## src/rtl/riscv_multicycle_ctrl.sv

```systemverilog
// Moore control FSM for a shared-datapath multicycle RISC-V core; only handshake/branch terms are Mealy.
// Optional retired-instruction counter enabled by defining RISCV_INSTRET_EN.
module riscv_multicycle_ctrl #(
  parameter int CNT_W = 32
) (
  input  logic             clk,
  input  logic             reset,
  input  logic [6:0]       opcode,
  input  logic             zero,
  input  logic             mem_ready,
  output logic             pc_write,
  output logic             ir_write,
  output logic             reg_write,
  output logic             mem_read,
  output logic             mem_write,
  output logic             adr_src,
  output logic             illegal,
  output logic [1:0]       alu_src_a,
  output logic [1:0]       alu_src_b,
  output logic [1:0]       alu_op,
  output logic [1:0]       result_src,
  output logic [3:0]       state,
  output logic [CNT_W-1:0] instret
);

  typedef enum logic [3:0] {
    S_FETCH    = 4'd0,
    S_DECODE   = 4'd1,
    S_MEMADR   = 4'd2,
    S_MEMREAD  = 4'd3,
    S_MEMWB    = 4'd4,
    S_MEMWRITE = 4'd5,
    S_EXECR    = 4'd6,
    S_EXECI    = 4'd7,
    S_ALUWB    = 4'd8,
    S_BEQ      = 4'd9,
    S_JAL      = 4'd10
  } state_t;

  // fetch/beq/jal/decode flags qualify the Mealy pc_write, ir_write and illegal terms
  typedef struct packed {
    logic       mem_read;
    logic       mem_write;
    logic       adr_src;
    logic       reg_write;
    logic       fetch;
    logic       decode;
    logic       beq;
    logic       jal;
    logic [1:0] a;
    logic [1:0] b;
    logic [1:0] op;
    logic [1:0] res;
  } ctl_t;

  localparam logic [6:0] OP_LOAD  = 7'b0000011;
  localparam logic [6:0] OP_STORE = 7'b0100011;
  localparam logic [6:0] OP_RTYPE = 7'b0110011;
  localparam logic [6:0] OP_ITYPE = 7'b0010011;
  localparam logic [6:0] OP_BEQ   = 7'b1100011;
  localparam logic [6:0] OP_JAL   = 7'b1101111;

  state_t state_r;
  state_t next_state_s;
  ctl_t   ctl_r;

  function automatic logic is_legal(input logic [6:0] op);
    case (op)
      OP_LOAD, OP_STORE, OP_RTYPE, OP_ITYPE, OP_BEQ, OP_JAL: is_legal = 1'b1;
      default:                                               is_legal = 1'b0;
    endcase
  endfunction

  function automatic ctl_t decode_ctl(input state_t s);
    ctl_t c;
    c = '0;
    case (s)
      S_FETCH:    begin c.fetch = 1'b1; c.mem_read = 1'b1; c.b = 2'b10; c.res = 2'b10; end
      S_DECODE:   begin c.decode = 1'b1; c.a = 2'b01; c.b = 2'b01; end
      S_MEMADR:   begin c.a = 2'b10; c.b = 2'b01; end
      S_MEMREAD:  begin c.mem_read = 1'b1; c.adr_src = 1'b1; end
      S_MEMWB:    begin c.reg_write = 1'b1; c.res = 2'b01; end
      S_MEMWRITE: begin c.mem_write = 1'b1; c.adr_src = 1'b1; end
      S_EXECR:    begin c.a = 2'b10; c.b = 2'b00; c.op = 2'b10; end
      S_EXECI:    begin c.a = 2'b10; c.b = 2'b01; c.op = 2'b10; end
      S_ALUWB:    begin c.reg_write = 1'b1; c.res = 2'b00; end
      S_BEQ:      begin c.beq = 1'b1; c.a = 2'b10; c.b = 2'b00; c.op = 2'b01; end
      S_JAL:      begin c.jal = 1'b1; c.a = 2'b01; c.b = 2'b10; end
      default:    c = '0;
    endcase
    return c;
  endfunction

  // next-state selection; memory states hold until the transfer completes
  always_comb begin
    next_state_s = S_FETCH;
    case (state_r)
      S_FETCH:    next_state_s = mem_ready ? S_DECODE : S_FETCH;
      S_DECODE: begin
        case (opcode)
          OP_LOAD, OP_STORE: next_state_s = S_MEMADR;
          OP_RTYPE:          next_state_s = S_EXECR;
          OP_ITYPE:          next_state_s = S_EXECI;
          OP_BEQ:            next_state_s = S_BEQ;
          OP_JAL:            next_state_s = S_JAL;
          default:           next_state_s = S_FETCH;
        endcase
      end
      S_MEMADR:   next_state_s = (opcode == OP_LOAD) ? S_MEMREAD : S_MEMWRITE;
      S_MEMREAD:  next_state_s = mem_ready ? S_MEMWB : S_MEMREAD;
      S_MEMWB:    next_state_s = S_FETCH;
      S_MEMWRITE: next_state_s = mem_ready ? S_FETCH : S_MEMWRITE;
      S_EXECR:    next_state_s = S_ALUWB;
      S_EXECI:    next_state_s = S_ALUWB;
      S_ALUWB:    next_state_s = S_FETCH;
      S_BEQ:      next_state_s = S_FETCH;
      S_JAL:      next_state_s = S_ALUWB;
      default:    next_state_s = S_FETCH;
    endcase
  end

  // state register with Moore controls decoded one edge early so they leave the flop
  always_ff @(posedge clk) begin
    if (reset) begin
      state_r <= S_FETCH;
      ctl_r   <= decode_ctl(S_FETCH);
    end else begin
      state_r <= next_state_s;
      ctl_r   <= decode_ctl(next_state_s);
    end
  end

  assign state      = state_r;
  assign adr_src    = ctl_r.adr_src;
  assign alu_src_a  = ctl_r.a;
  assign alu_src_b  = ctl_r.b;
  assign alu_op     = ctl_r.op;
  assign result_src = ctl_r.res;
  // write and strobe controls are held inactive for as long as reset is asserted
  assign mem_read   = ~reset & ctl_r.mem_read;
  assign mem_write  = ~reset & ctl_r.mem_write;
  assign reg_write  = ~reset & ctl_r.reg_write;
  assign ir_write   = ~reset & ctl_r.fetch & mem_ready;
  assign pc_write   = ~reset & ((ctl_r.fetch & mem_ready) | (ctl_r.beq & zero) | ctl_r.jal);
  assign illegal    = ~reset & ctl_r.decode & ~is_legal(opcode);

`ifdef RISCV_INSTRET_EN
  logic [CNT_W-1:0] instret_r;
  logic             retire_s;

  // an instruction retires on the edge that leaves its final state
  always_comb begin
    retire_s = 1'b0;
    case (state_r)
      S_MEMWB, S_ALUWB, S_BEQ: retire_s = 1'b1;
      S_MEMWRITE:              retire_s = mem_ready;
      default:                 retire_s = 1'b0;
    endcase
  end

  // retired-instruction counter, wraps naturally
  always_ff @(posedge clk) begin
    if (reset) begin
      instret_r <= {CNT_W{1'b0}};
    end else if (retire_s) begin
      instret_r <= instret_r + {{(CNT_W-1){1'b0}}, 1'b1};
    end else begin
      instret_r <= instret_r;
    end
  end

  assign instret = instret_r;
`else
  assign instret = {CNT_W{1'b0}};
`endif

endmodule

```

## config.mk

```make
export PLATFORM = asap7
export DESIGN_NAME = riscv_multicycle_ctrl
export DESIGN_NICKNAME = d
export VERILOG_FILES = /design/src/rtl/riscv_multicycle_ctrl.sv
export SDC_FILE = /design/constraint.sdc
export NUM_CORES = 1
export LEC_CHECK = 0
export BUFFER_PORTS_ARGS = -buffer_cell BUFx3_ASAP7_75t_R
export CAP_MARGIN = 20
export CORE_AREA = 1.5 1.5 9.1 10
export CORNER = TC
export DETAILED_ROUTE_END_ITERATION = 10
export DIE_AREA = 0 0 10.6 11.5
export PLACE_DENSITY = 0.6
export SETUP_SLACK_MARGIN = 15.0
export SYNTH_ARGS = -nofsm -noshare
export SYNTH_HDL_FRONTEND = slang
export SYNTH_SLANG_ARGS = --single-unit
```

## constraint.sdc

```tcl
# times in ps, capacitances in fF
create_clock -name clk -period 730 [get_ports clk]
set_input_delay 182.5 -clock clk [delete_from_list [all_inputs] [get_ports clk]]
set_output_delay 182.5 -clock clk [all_outputs]
set_load 10 [all_outputs]
```

==> results of run 1 <==
-- worst max-delay path: stages --
cell	delay (ps)
BUFx3	18
XOR2x2	27
OR4x1	40
OA211x2	37
BUFx3	30
-- through the flow --
stage	total power [mW]	utilization (%)	cell area (µm²)	hold WS, ps	worst slack (ps)
6_report	0.0744	32.8	20.7	94.1	211
4_1_cts	0.0746	32.8	20.7	93.9	210
3_3_place_gp	0.0562	32.1	20.3	96.7	213
2_1_floorplan	0.0562	-	19.5	79.7	201
3_5_place_dp	0.0562	32.1	20.3	94.7	210
5_1_grt	0.0764	32.8	20.7	96.6	207
-- path summary, 6_finish.rpt --
path              cells after the start      endpoint  slack [ps]      start
hold / removal                        2     ctl_r[12]          94   state[1]
setup / recovery                      5       illegal         211  opcode[2]
hold reg to reg                       2     ctl_r[12]          94   state[1]
setup reg to reg                      6  alu_src_b[0]         418   state[1]
-- state kept, by name, summed over array words and instances (netlist names) --
| name | cells |
|---|---|
| result_src | 1 |
| alu_op | 2 |
| alu_src_a | 2 |
| adr_src | 1 |
| alu_src_b | 2 |
| ctl_r | 7 |
| state | 4 |
-- area by class of cell --
class	count	area, µm²	area share, %
clock buffer	4	0.423	2.04
sequential	19	5.54	26.7
timing repair buffer	29	2.54	12.2
tie	32	1.40	6.75
multi-input combinational	76	7.83	37.7
inverter	25	1.21	5.83
tap	62	1.81	8.71
-- power by group through the flow --
stage	Sequential, mW	Combinational, mW	Clock, mW
finish	0.0318	0.0231	0.0194
global route	0.0318	0.0239	0.0207
CTS	0.0318	0.0231	0.0198
detailed placement	0.0331	0.0230	0
global placement	0.0332	0.0230	0
floorplan	0.0328	0.0233	0
-- per-layer routing --
metal / GRT usage, % / share of wire [%] / wire (µm)
M7: 0 / 0 / 0
M6: 0 / 0 / 0
M3: 5.67 / 40 / 142
M2: 7.76 / 40 / 144
M4: 2.13 / 13 / 48
M5: 1.94 / 6.2 / 22
-- cell families (layout without fill, tap and decap cells) --
kind of cell	Yosys count	count (layout)	synth area share, %
XOR/XNOR	1	1	0.884
flip-flops	19	19	30.5
AO/OA/AOI/OAI	18	18	11.4
AND/OR/NAND/NOR	57	57	30.8
buffers and inverters	71	58	26.1
other	1	32	0.241
-- placed cells by master (no fill, tap or decap), types with 2 or more instances in the layout --
master,count
BUFx3,29
AND5x1,2
AND3x1,5
OA211x2,2
TIELOx1,32
OR4x1,3
OR2x2,2
NOR2x1,8
DFFHQNx1,19
BUFx2,3
OA21x2,3
OAI21x1,2
AO21x1,5
NOR3x1,2
AND2x2,4
AND4x1,5
INVx1,22
OR3x1,13
NAND2x1,10
==> metrics.md, run 1 <==
| Metric | Value |
|---|---|
| Status | finished clean |
| Critical path type | in2out |
| Die H | 11.5 µm |
| Synth warn | 1 |
| Die Area | 122 µm² |
| Area grow syn2layout | 14.3% |
| Placed Cells | 243 |
| Cell-internal power | 45.8 µW |
| Combinational fraction of design power | 31.1% |
| Residual DRC count | 0 |
| Post-DRT Antenna Nets | 0 |
| DR WL/cell | 1.45 µm |
| Total CTS buffers | 3 |
| Pleak | 17.5 nW |
| Number of setup violations in the final report | 0 |
| Row Count | 31 |
| Synth Instances | 167 |
| Worst Setup End Kind | output port |
| Vias in the first global route | 1132 |
| Worst path required time | 548 ps |
| Clk root buf | BUFx2 |
| First-pass GRT wire length | 542 µm |
| Synth Flop Type | DFFHQNx1 |
| Routability congestion estimate | 0.491 |
| Clk slew on worst S/H paths | 32 ps |
| Drt first pass iters | 2 |
| Final Cycle Share | 71.1% |
| Most common cell in the netlist | BUFx2 |
| CTS tree | built |
| Commonest cells post-synth | BUFx2 (42), INVx1 (22), DFFHQNx1 (19) |
| Post-CTS Resized | 0 |
| CTS Buffer Depth | 2 |
| Synth top area share | 30.5% |
| Synthesized flop and latch total | 19 |
| Clock skew | 4.49 ps |
| Final hold vios | 0 |
| Number of diodes | 0 |
| Hold Path Class | reg2reg |
| H-tree depth | 1 |
| Minimum clock period | 519 ps |
| Switching power total | 28.5 µW |
| # IOs | 62 |
| Clk network pwr share | 26.1% |
| Main area contributors after synthesis | DFFHQNx1 (31%), BUFx2 (17%), OR3x1 (6.3%) |
| Core footprint | 63.3 µm² |
| RSZ-0062 raised after global routing | no |
| Fillers | 347 |
| Initial drt markers | 33 |
| DP HPWL | 304 µm |
| Pwr dens | 3580 mW/mm² |
| Fraction of registers with async set or reset after synthesis | 0% |
| Share of layout cells above drive strength 1 | 29.2% |
| CP Max Fanout | 5 |
| Final Max Tran Viols | 0 |
| Setup repair bufs after CTS | 0 |
| GR Util All Layers | 3.51% |
| Netlist cell types | 33 |
| Mapped Area | 18.2 µm² |
| Max-cap violations | 0 |
| Largest net degree at the start of global routing | 13 |
| Clk Latency, worst-skew pair | 46 ps |
| Post-synthesis sequential area ratio | 30.5% |
| Maximum clock rate | 1930 MHz |
| Die Wd | 10.6 µm |
| Port buffer count | 29 |
| Via/cell ratio | 4.95 |
| Switching share of power | 38.4% |
| Final WL | 357 µm |
| Nets | 197 |
| Worst-margin pin slew | 91.0 ps |
| Hold buffer count at CTS | 0 |
| Initial core utilization | 28.7% |
| Startpoint class of the critical path | input port |
| Mean Syn Cell Area | 0.109 µm² |
| Worst EP arrival | 337 ps |
| Reg power frac | 42.7% |
| TritonCTS Sinks | 19 |
| Via count | 1223 |
| Final cell count without fillers | 247 |
| VDD IR max | 0.000572 V |
| Max-slew headroom | 71.6% |
| Largest area contributor in the netlist | DFFHQNx1 |
| Fin Setup TNS | 0 ps |
| Overflow after GRT | 0 |
Note: power is estimated with default switching activity, not from simulation.
==> inputs of run 2 (changes only) <==
--- a/config.mk
+++ b/config.mk
@@ -5,12 +5,13 @@
 export SDC_FILE = /design/constraint.sdc
 export NUM_CORES = 1
 export LEC_CHECK = 0
+export ABC_AREA = 1
 export BUFFER_PORTS_ARGS = -buffer_cell BUFx3_ASAP7_75t_R
 export CAP_MARGIN = 20
-export CORE_AREA = 1.5 1.5 9.1 10
+export CORE_AREA = 1.5 1.5 9.4 10.3
 export CORNER = TC
 export DETAILED_ROUTE_END_ITERATION = 10
-export DIE_AREA = 0 0 10.6 11.5
+export DIE_AREA = 0 0 10.9 11.8
 export PLACE_DENSITY = 0.6
 export SETUP_SLACK_MARGIN = 15.0
 export SYNTH_ARGS = -nofsm -noshare
==> constraint.sdc (replaced) <==
# times in ps, capacitances in fF
create_clock -name clk -period 510 [get_ports clk]
set_input_delay 127.5 -clock clk [delete_from_list [all_inputs] [get_ports clk]]
set_output_delay 127.5 -clock clk [all_outputs]
set_load 10 [all_outputs]
==> run 2 against run 1 <==
Core utilization down 0.15 points. Largest power group unchanged. Sequential cell count did not move. Largest cell class unchanged. First-iteration DRC count fell by 64%. Critical endpoint is now pc_write. Sequential power up 43%. Critical path type unchanged. Worst hold slack gained 3.7 ps.
==> metrics.md, run 2 <==
| Metric | Value |
|---|---|
| Complex-gate fraction of the synthesized area | 9.68% (-1.7 points) |
| CTS Buffer Depth | 2 (unchanged) |
| Final Max Tran Viols | 0 (unchanged) |
| Largest net degree at the start of global routing | 12 (-1) |
| Place WS | 88.2 ps (-122 ps) |
| Via/cell ratio | 4.35 (-12%) |
| Fillers | 379 (+9.2%) |
| Overflow after GRT | 0 (unchanged) |
| Hold buffer count at CTS | 0 (unchanged) |
| Simple-Gate Fraction of Synth Area | 36.3% (+5.4 points) |
| # IOs | 62 (unchanged) |
| Mean Syn Cell Area | 0.111 µm² (+2.4%) |
| Hold_ws | 97.8 ps (+3.66 ps) |
| Clock skew | 3.62 ps (-0.868 ps) |
| Power, Total | 101 µW (+36%) |
| CTS tree | built |
| GR Util All Layers | 3.26% (-0.24 points) |
| Core footprint | 68.1 µm² (+7.6%) |
| Pwr dens | 4550 mW/mm² (+27%) |
| H-tree depth | 1 (unchanged) |
| Placed Cells | 256 (+5.3%) |
| XOR/XNOR share of the synthesized area | 0% (-0.88 points) |
| Drt first pass iters | 2 (unchanged) |
| Post-synthesis sequential area ratio | 28.3% (-2.2 points) |
| Register area | 5.54 µm² (unchanged) |
| Total CTS buffers | 3 (unchanged) |
| Mapped Area | 19.6 µm² (+7.9%) |
| Worst path required time | 383 ps (-165 ps) |
| Clk root buf | BUFx2 |
| Final Cycle Share | 82.9% |
| Worst-margin pin slew | 108 ps (+17.2 ps) |
| Startpoint class of the critical path | input port |
| Commonest non-fill, non-tap cell in the layout | TIELOx1 |
| Area share of fa/ha/maj cells after synthesis | 0% (unchanged) |
| Die Area | 129 µm² (+5.5%) |
| Reg power frac | 44.9% (+2.2 points) |
| Post-DP Area | 21.9 µm² (+8.0%) |
| Fraction of registers with async set or reset after synthesis | 0% (unchanged) |
| Initial drt markers | 12 (-64%) |
| Synth Instances | 176 (+5.4%) |
| Largest family of logic cells by synthesized area | simple AND/OR/NAND/NOR gates |
| Nets | 208 (+5.6%) |
| Combinational fraction of design power | 34.2% (+3.1 points) |
| Fin area | 22.2 µm² (+7.2%) |
| Switching share of power | 41.6% (+3.3 points) |
| Setup repair bufs after CTS | 0 (unchanged) |
| Largest area contributor in the netlist | DFFHQNx1 |
| Cell-internal power | 59.1 µW (+29%) |
| First-pass GRT wire length | 543 µm (+0.18%) |
| Initial core utilization | 28.7% (+0.059 points) |
| Post-DRT Antenna Nets | 0 (unchanged) |
| Multi-input logic area | 9.00 µm² (+15%) |
| Synth warn | 1 (unchanged) |
| Worst EP arrival | 295 ps (-41 ps) |
| Final hold vios | 0 (unchanged) |
| Final WS setup | 87.1 ps (-124 ps) |
| Most common cell in the netlist | BUFx2 |
| Via count | 1132 (-7.4%) |
| Pleak | 19.1 nW (+9.0%) |
| Largest register by flop count | ctl_r |
| Area grow syn2layout | 13.6% |
| VDD IR max | 0.000810 V (+42%) |
| Final cell count without fillers | 260 (+5.3%) |
| DP HPWL | 312 µm (+2.7%) |
| Hold Path Class | in2reg |
| Critical path type | in2out |
| R2r setup slk | 228 ps (-190 ps) |
| Residual DRC count | 0 (unchanged) |
| Port buffer count | 29 (unchanged) |
| Fin Setup TNS | 0 ps (unchanged) |
| Max-slew headroom | 66.2% (-5.4 points) |
| Commonest non-fill, non-tap cells in the layout | TIELOx1 (32), BUFx3 (29), INVx1 (20) |
| Synthesized flop and latch total | 19 (unchanged) |
| Clk network pwr share | 20.9% (-5.2 points) |
| DR WL/cell | 1.29 µm (-11%) |
| Share of layout cells above drive strength 1 | 33.7% (+4.5 points) |
| Switching power total | 42.2 µW (+48%) |
| Max reg flops | 7 (unchanged) |
| Final WL | 336 µm (-5.9%) |
| Worst Setup End Kind | output port |
| Synth top area share | 28.3% (-2.2 points) |
| Post-CTS Resized | 0 (unchanged) |
| Die H | 11.8 µm (+2.6%) |
| Layout Utilization | 32.6% (-0.15 points) |
| Main area contributors after synthesis | DFFHQNx1 (28%), BUFx2 (16%), NAND2x1 (7.1%) |
| Commonest cells post-synth | BUFx2 (43), INVx1 (20), DFFHQNx1 (19) |
| TritonCTS Sinks | 19 (unchanged) |
| Clk slew on worst S/H paths | 32 ps (about the same) |
| Synth Flop Type | DFFHQNx1 |
| Minimum clock period | 423 ps |
| RSZ-0062 raised after global routing | no |
| Number of diodes | 0 (unchanged) |
| Routability congestion estimate | 0.502 (+2.3%) |
| Netlist cell types | 26 (-21%) |
| Die Wd | 10.9 µm (+2.8%) |
| Max-cap violations | 0 (unchanged) |
| CP Max Fanout | 11 (+6) |
| Row Count | 32 (+3.2%) |
| Status | finished clean |
| Maximum clock rate | 2360 MHz |
| Number of setup violations in the final report | 0 (unchanged) |
| Clk Latency, worst-skew pair | 46 ps (about the same) |
| Vias in the first global route | 1172 (+3.5%) |
==> run 2: changes by cell type after synthesis, moves of 5 or more <==
cell     delta
NOR2x1      +7
AOI21x1     +6
INVx2       +5
NAND2x1     +6
OR3x1      -12
NOR2x2      +7
==> run 2: area by class of cell <==
type,instances,area share (%)
Clock buffer,4,1.31
Sequential cell,19,24.9
Inverter,30,7.21
Tie cell,32,6.30
Multi-Input combinational cell,82,40.5
Tap cell,64,8.39
Timing Repair Buffer,29,11.4
==> run 2: worst max-delay path: stages <==
cell    delay [ps]
BUFx3           25
INVx1           50
AND3x1          41
AO21x1          18
BUFx3           30
==> run 2: path summary, 6_finish.rpt <==
check	endpoint	startpoint	depth (start not counted)
worst max-delay path	pc_write	reset	5
worst min register to register	ctl_r[10]	state[1]	1
worst min-delay path	adr_src	reset	2
worst max register to register	adr_src	state[1]	8
==> run 2: layer usage <==
layer	vias to the layer above	global-route usage [%]	wire, µm
M1	493	-	-
M4	31	1.77	31
M5	0	1.73	25
M2	539	6.54	134
M7	-	0	0
M3	69	6.02	145
M6	0	0	0
==> run 2: logic make-up after synthesis <==
| kind of cell | count (synthesis) |
|---|---|
| buffers and inverters | 74 |
| AND/OR/NAND/NOR | 65 |
| flip-flops | 19 |
| AO/OA/AOI/OAI | 17 |
| other | 1 |
==> run 2: power groups by stage <==
stage	logic (mW)	clock network, mW	registers [mW]
2_1_floorplan	0.0345	0	0.0473
3_3_place_gp	0.0345	0	0.0474
3_5_place_dp	0.0346	0	0.0474
4_1_cts	0.0346	0.0215	0.0455
5_1_grt	0.0358	0.0233	0.0455
6_report	0.0346	0.0212	0.0455
==> inputs of run 3 (changes only) <==
--- a/config.mk
+++ b/config.mk
@@ -5,13 +5,13 @@
 export SDC_FILE = /design/constraint.sdc
 export NUM_CORES = 1
 export LEC_CHECK = 0
-export ABC_AREA = 1
+export ABC_AREA = 0
 export BUFFER_PORTS_ARGS = -buffer_cell BUFx3_ASAP7_75t_R
 export CAP_MARGIN = 20
-export CORE_AREA = 1.5 1.5 9.4 10.3
+export CORE_AREA = 1.5 1.5 9.1 10
 export CORNER = TC
 export DETAILED_ROUTE_END_ITERATION = 10
-export DIE_AREA = 0 0 10.9 11.8
+export DIE_AREA = 0 0 10.6 11.5
 export PLACE_DENSITY = 0.6
 export SETUP_SLACK_MARGIN = 15.0
 export SYNTH_ARGS = -nofsm -noshare
==> constraint.sdc (replaced) <==
# times in ps, capacitances in fF
create_clock -name clk -period 400 [get_ports clk]
set_input_delay 100 -clock clk [delete_from_list [all_inputs] [get_ports clk]]
set_output_delay 100 -clock clk [all_outputs]
set_load 10 [all_outputs]
==> run 3 against run 2 <==
Final area is 6.3% lower. Clock skew is 1.0 ps higher. Global-route usage grew 0.16 points. Sequential share of layout area grew 1.7 points. Critical path depth unchanged. Clock power is 65% higher. Sequential cell count is the same. Total power increased by 34%. Cell count down 4.6%. Routed wire length rose by 3.3%. Via count rose by 8.9%.
==> metrics.md, run 3 (synthesized netlist as in run 1, its figures left out) <==
| Metric | Value |
|---|---|
| Max-cap violations | 0 (unchanged) |
| Cell-internal power | 83.8 µW (+42%) |
| Post-DP Area | 20.4 µm² (-7.0%) |
| Worst path required time | 300 ps (-83 ps) |
| Status | finished clean |
| Row Count | 31 (-3.1%) |
| Final hold vios | 0 (unchanged) |
| Reg power frac | 42.8% (-2.1 points) |
| Routability congestion estimate | 0.490 (-2.4%) |
| Port buffer count | 29 (unchanged) |
| Clk network pwr share | 25.8% (+4.9 points) |
| Commonest non-fill, non-tap cells in the layout | TIELOx1 (32), BUFx3 (30), INVx1 (22) |
| Clk slew on worst S/H paths | 30 ps (about the same) |
| Clock skew | 4.63 ps (+1.01 ps) |
| First-pass GRT wire length | 543 µm (unchanged) |
| Multi-input logic area | 7.83 µm² (-13%) |
| Die H | 11.5 µm (-2.5%) |
| Pwr dens | 6500 mW/mm² (+43%) |
| H-tree depth | 1 (unchanged) |
| DP HPWL | 304 µm (-2.6%) |
| Setup repair bufs after CTS | 0 (unchanged) |
| Critical path type | in2out |
| Vias in the first global route | 1175 (+0.26%) |
| Pleak | 17.6 nW (-7.8%) |
| Residual DRC count | 0 (unchanged) |
| Via count | 1233 (+8.9%) |
| Worst Setup End Kind | output port |
| Worst Reg-to-Reg Cells | 6 (-2) |
| Drt first pass iters | 3 (+1) |
| Hold buffer count at CTS | 0 (unchanged) |
| Initial drt markers | 38 (+26) |
| CP Max Fanout | 5 (-6) |
| VDD IR max | 0.000954 V (+18%) |
| TritonCTS Sinks | 19 (unchanged) |
| CTS tree | built |
| Switching share of power | 38.1% (-3.5 points) |
| Worst EP arrival | 255 ps (-41 ps) |
| Area grow syn2layout | 14.8% |
| Die Area | 122 µm² (-5.2%) |
| Clk root buf | BUFx2 |
| Initial core utilization | 28.7% (-0.059 points) |
| Fin area | 20.8 µm² (-6.3%) |
| Max reg flops | 7 (unchanged) |
| Final Max Tran Viols | 0 (unchanged) |
| Power, Total | 135 µW (+34%) |
| GR Util All Layers | 3.43% (+0.16 points) |
| Fin Setup TNS | 0 ps (unchanged) |
| Clk Latency, worst-skew pair | 46 ps (about the same) |
| Largest register by flop count | ctl_r |
| Hold_ws | 74.2 ps (-23.6 ps) |
| Number of diodes | 0 (unchanged) |
| Final WL | 347 µm (+3.3%) |
| Die Wd | 10.6 µm (-2.8%) |
| Worst-margin pin slew | 95.1 ps (-13.1 ps) |
| Commonest non-fill, non-tap cell in the layout | TIELOx1 |
| Switching power total | 51.6 µW (+22%) |
| Maximum clock rate | 2820 MHz |
| R2r setup slk | 86 ps (-142 ps) |
| Core footprint | 63.3 µm² (-7.1%) |
| CTS Buffer Depth | 2 (unchanged) |
| Nets | 198 (-4.8%) |
| Overflow after GRT | 0 (unchanged) |
| Minimum clock period | 355 ps |
| Final Cycle Share | 88.7% |
| DR WL/cell | 1.40 µm (+8.3%) |
| Combinational fraction of design power | 31.3% (-2.9 points) |
| Hold Path Class | in2reg |
| Hold depth | 2 (unchanged) |
| Post-CTS Resized | 0 (unchanged) |
| Via/cell ratio | 4.97 (+14%) |
| Max-slew headroom | 70.3% (+4.1 points) |
| # IOs | 62 (unchanged) |
| Fillers | 340 (-10%) |
| Number of setup violations in the final report | 0 (unchanged) |
| Post-DRT Antenna Nets | 0 (unchanged) |
| Total CTS buffers | 3 (unchanged) |
| RSZ-0062 raised after global routing | no |
| Register area | 5.54 µm² (unchanged) |
| Startpoint class of the critical path | input port |
| Largest net degree at the start of global routing | 13 (+1) |
| Share of layout cells above drive strength 1 | 29.6% (-4.1 points) |
-- run 3: stage by stage --
step	utilization [%]	std cells	setup slack [ps]
floorplan	-	198	36.2
global placement	32.3	244	47.5
detailed placement	32.3	244	45.4
CTS	32.9	248	45.2
global route	32.9	248	42.2
finish	32.9	248	45.2
-- run 3: critical path, stage by stage --
cell	delay, ps
BUFx3	19
XOR2x2	27
OR4x1	40
OA211x2	37
BUFx3	30
-- run 3: final cells by class --
type / instances / area share [%]
multi-input cells: 76 / 37.6
well taps: 62 / 8.68
clock buffers: 4 / 2.03
flip-flops and latches: 19 / 26.6
repair buffers: 30 / 12.6
inverters: 25 / 5.81
tie cells: 32 / 6.72
-- run 3: power by group through the flow --
stage | combinational (mW) | sequential, mW | clock [mW]
3_5_place_dp | 0.0423 | 0.0605 | 0
5_1_grt | 0.0438 | 0.0581 | 0.0371
6_report | 0.0424 | 0.0580 | 0.0350
3_3_place_gp | 0.0422 | 0.0605 | 0
2_1_floorplan | 0.0426 | 0.0599 | 0
4_1_cts | 0.0423 | 0.0580 | 0.0358
-- run 3: layer usage --
| metal | GRT usage (%) | wire [µm] |
|---|---|---|
| M7 | 0 | 0 |
| M6 | 0 | 0 |
| M5 | 1.60 | 19 |
| M4 | 2.00 | 46 |
| M3 | 5.90 | 141 |
| M2 | 7.50 | 139 |
-- run 3: final timing paths --
kind                   from            to
hold reg to reg    state[3]     ctl_r[10]
hold / removal        reset       adr_src
setup / recovery  opcode[2]       illegal
setup reg to reg   state[1]  alu_src_b[0]
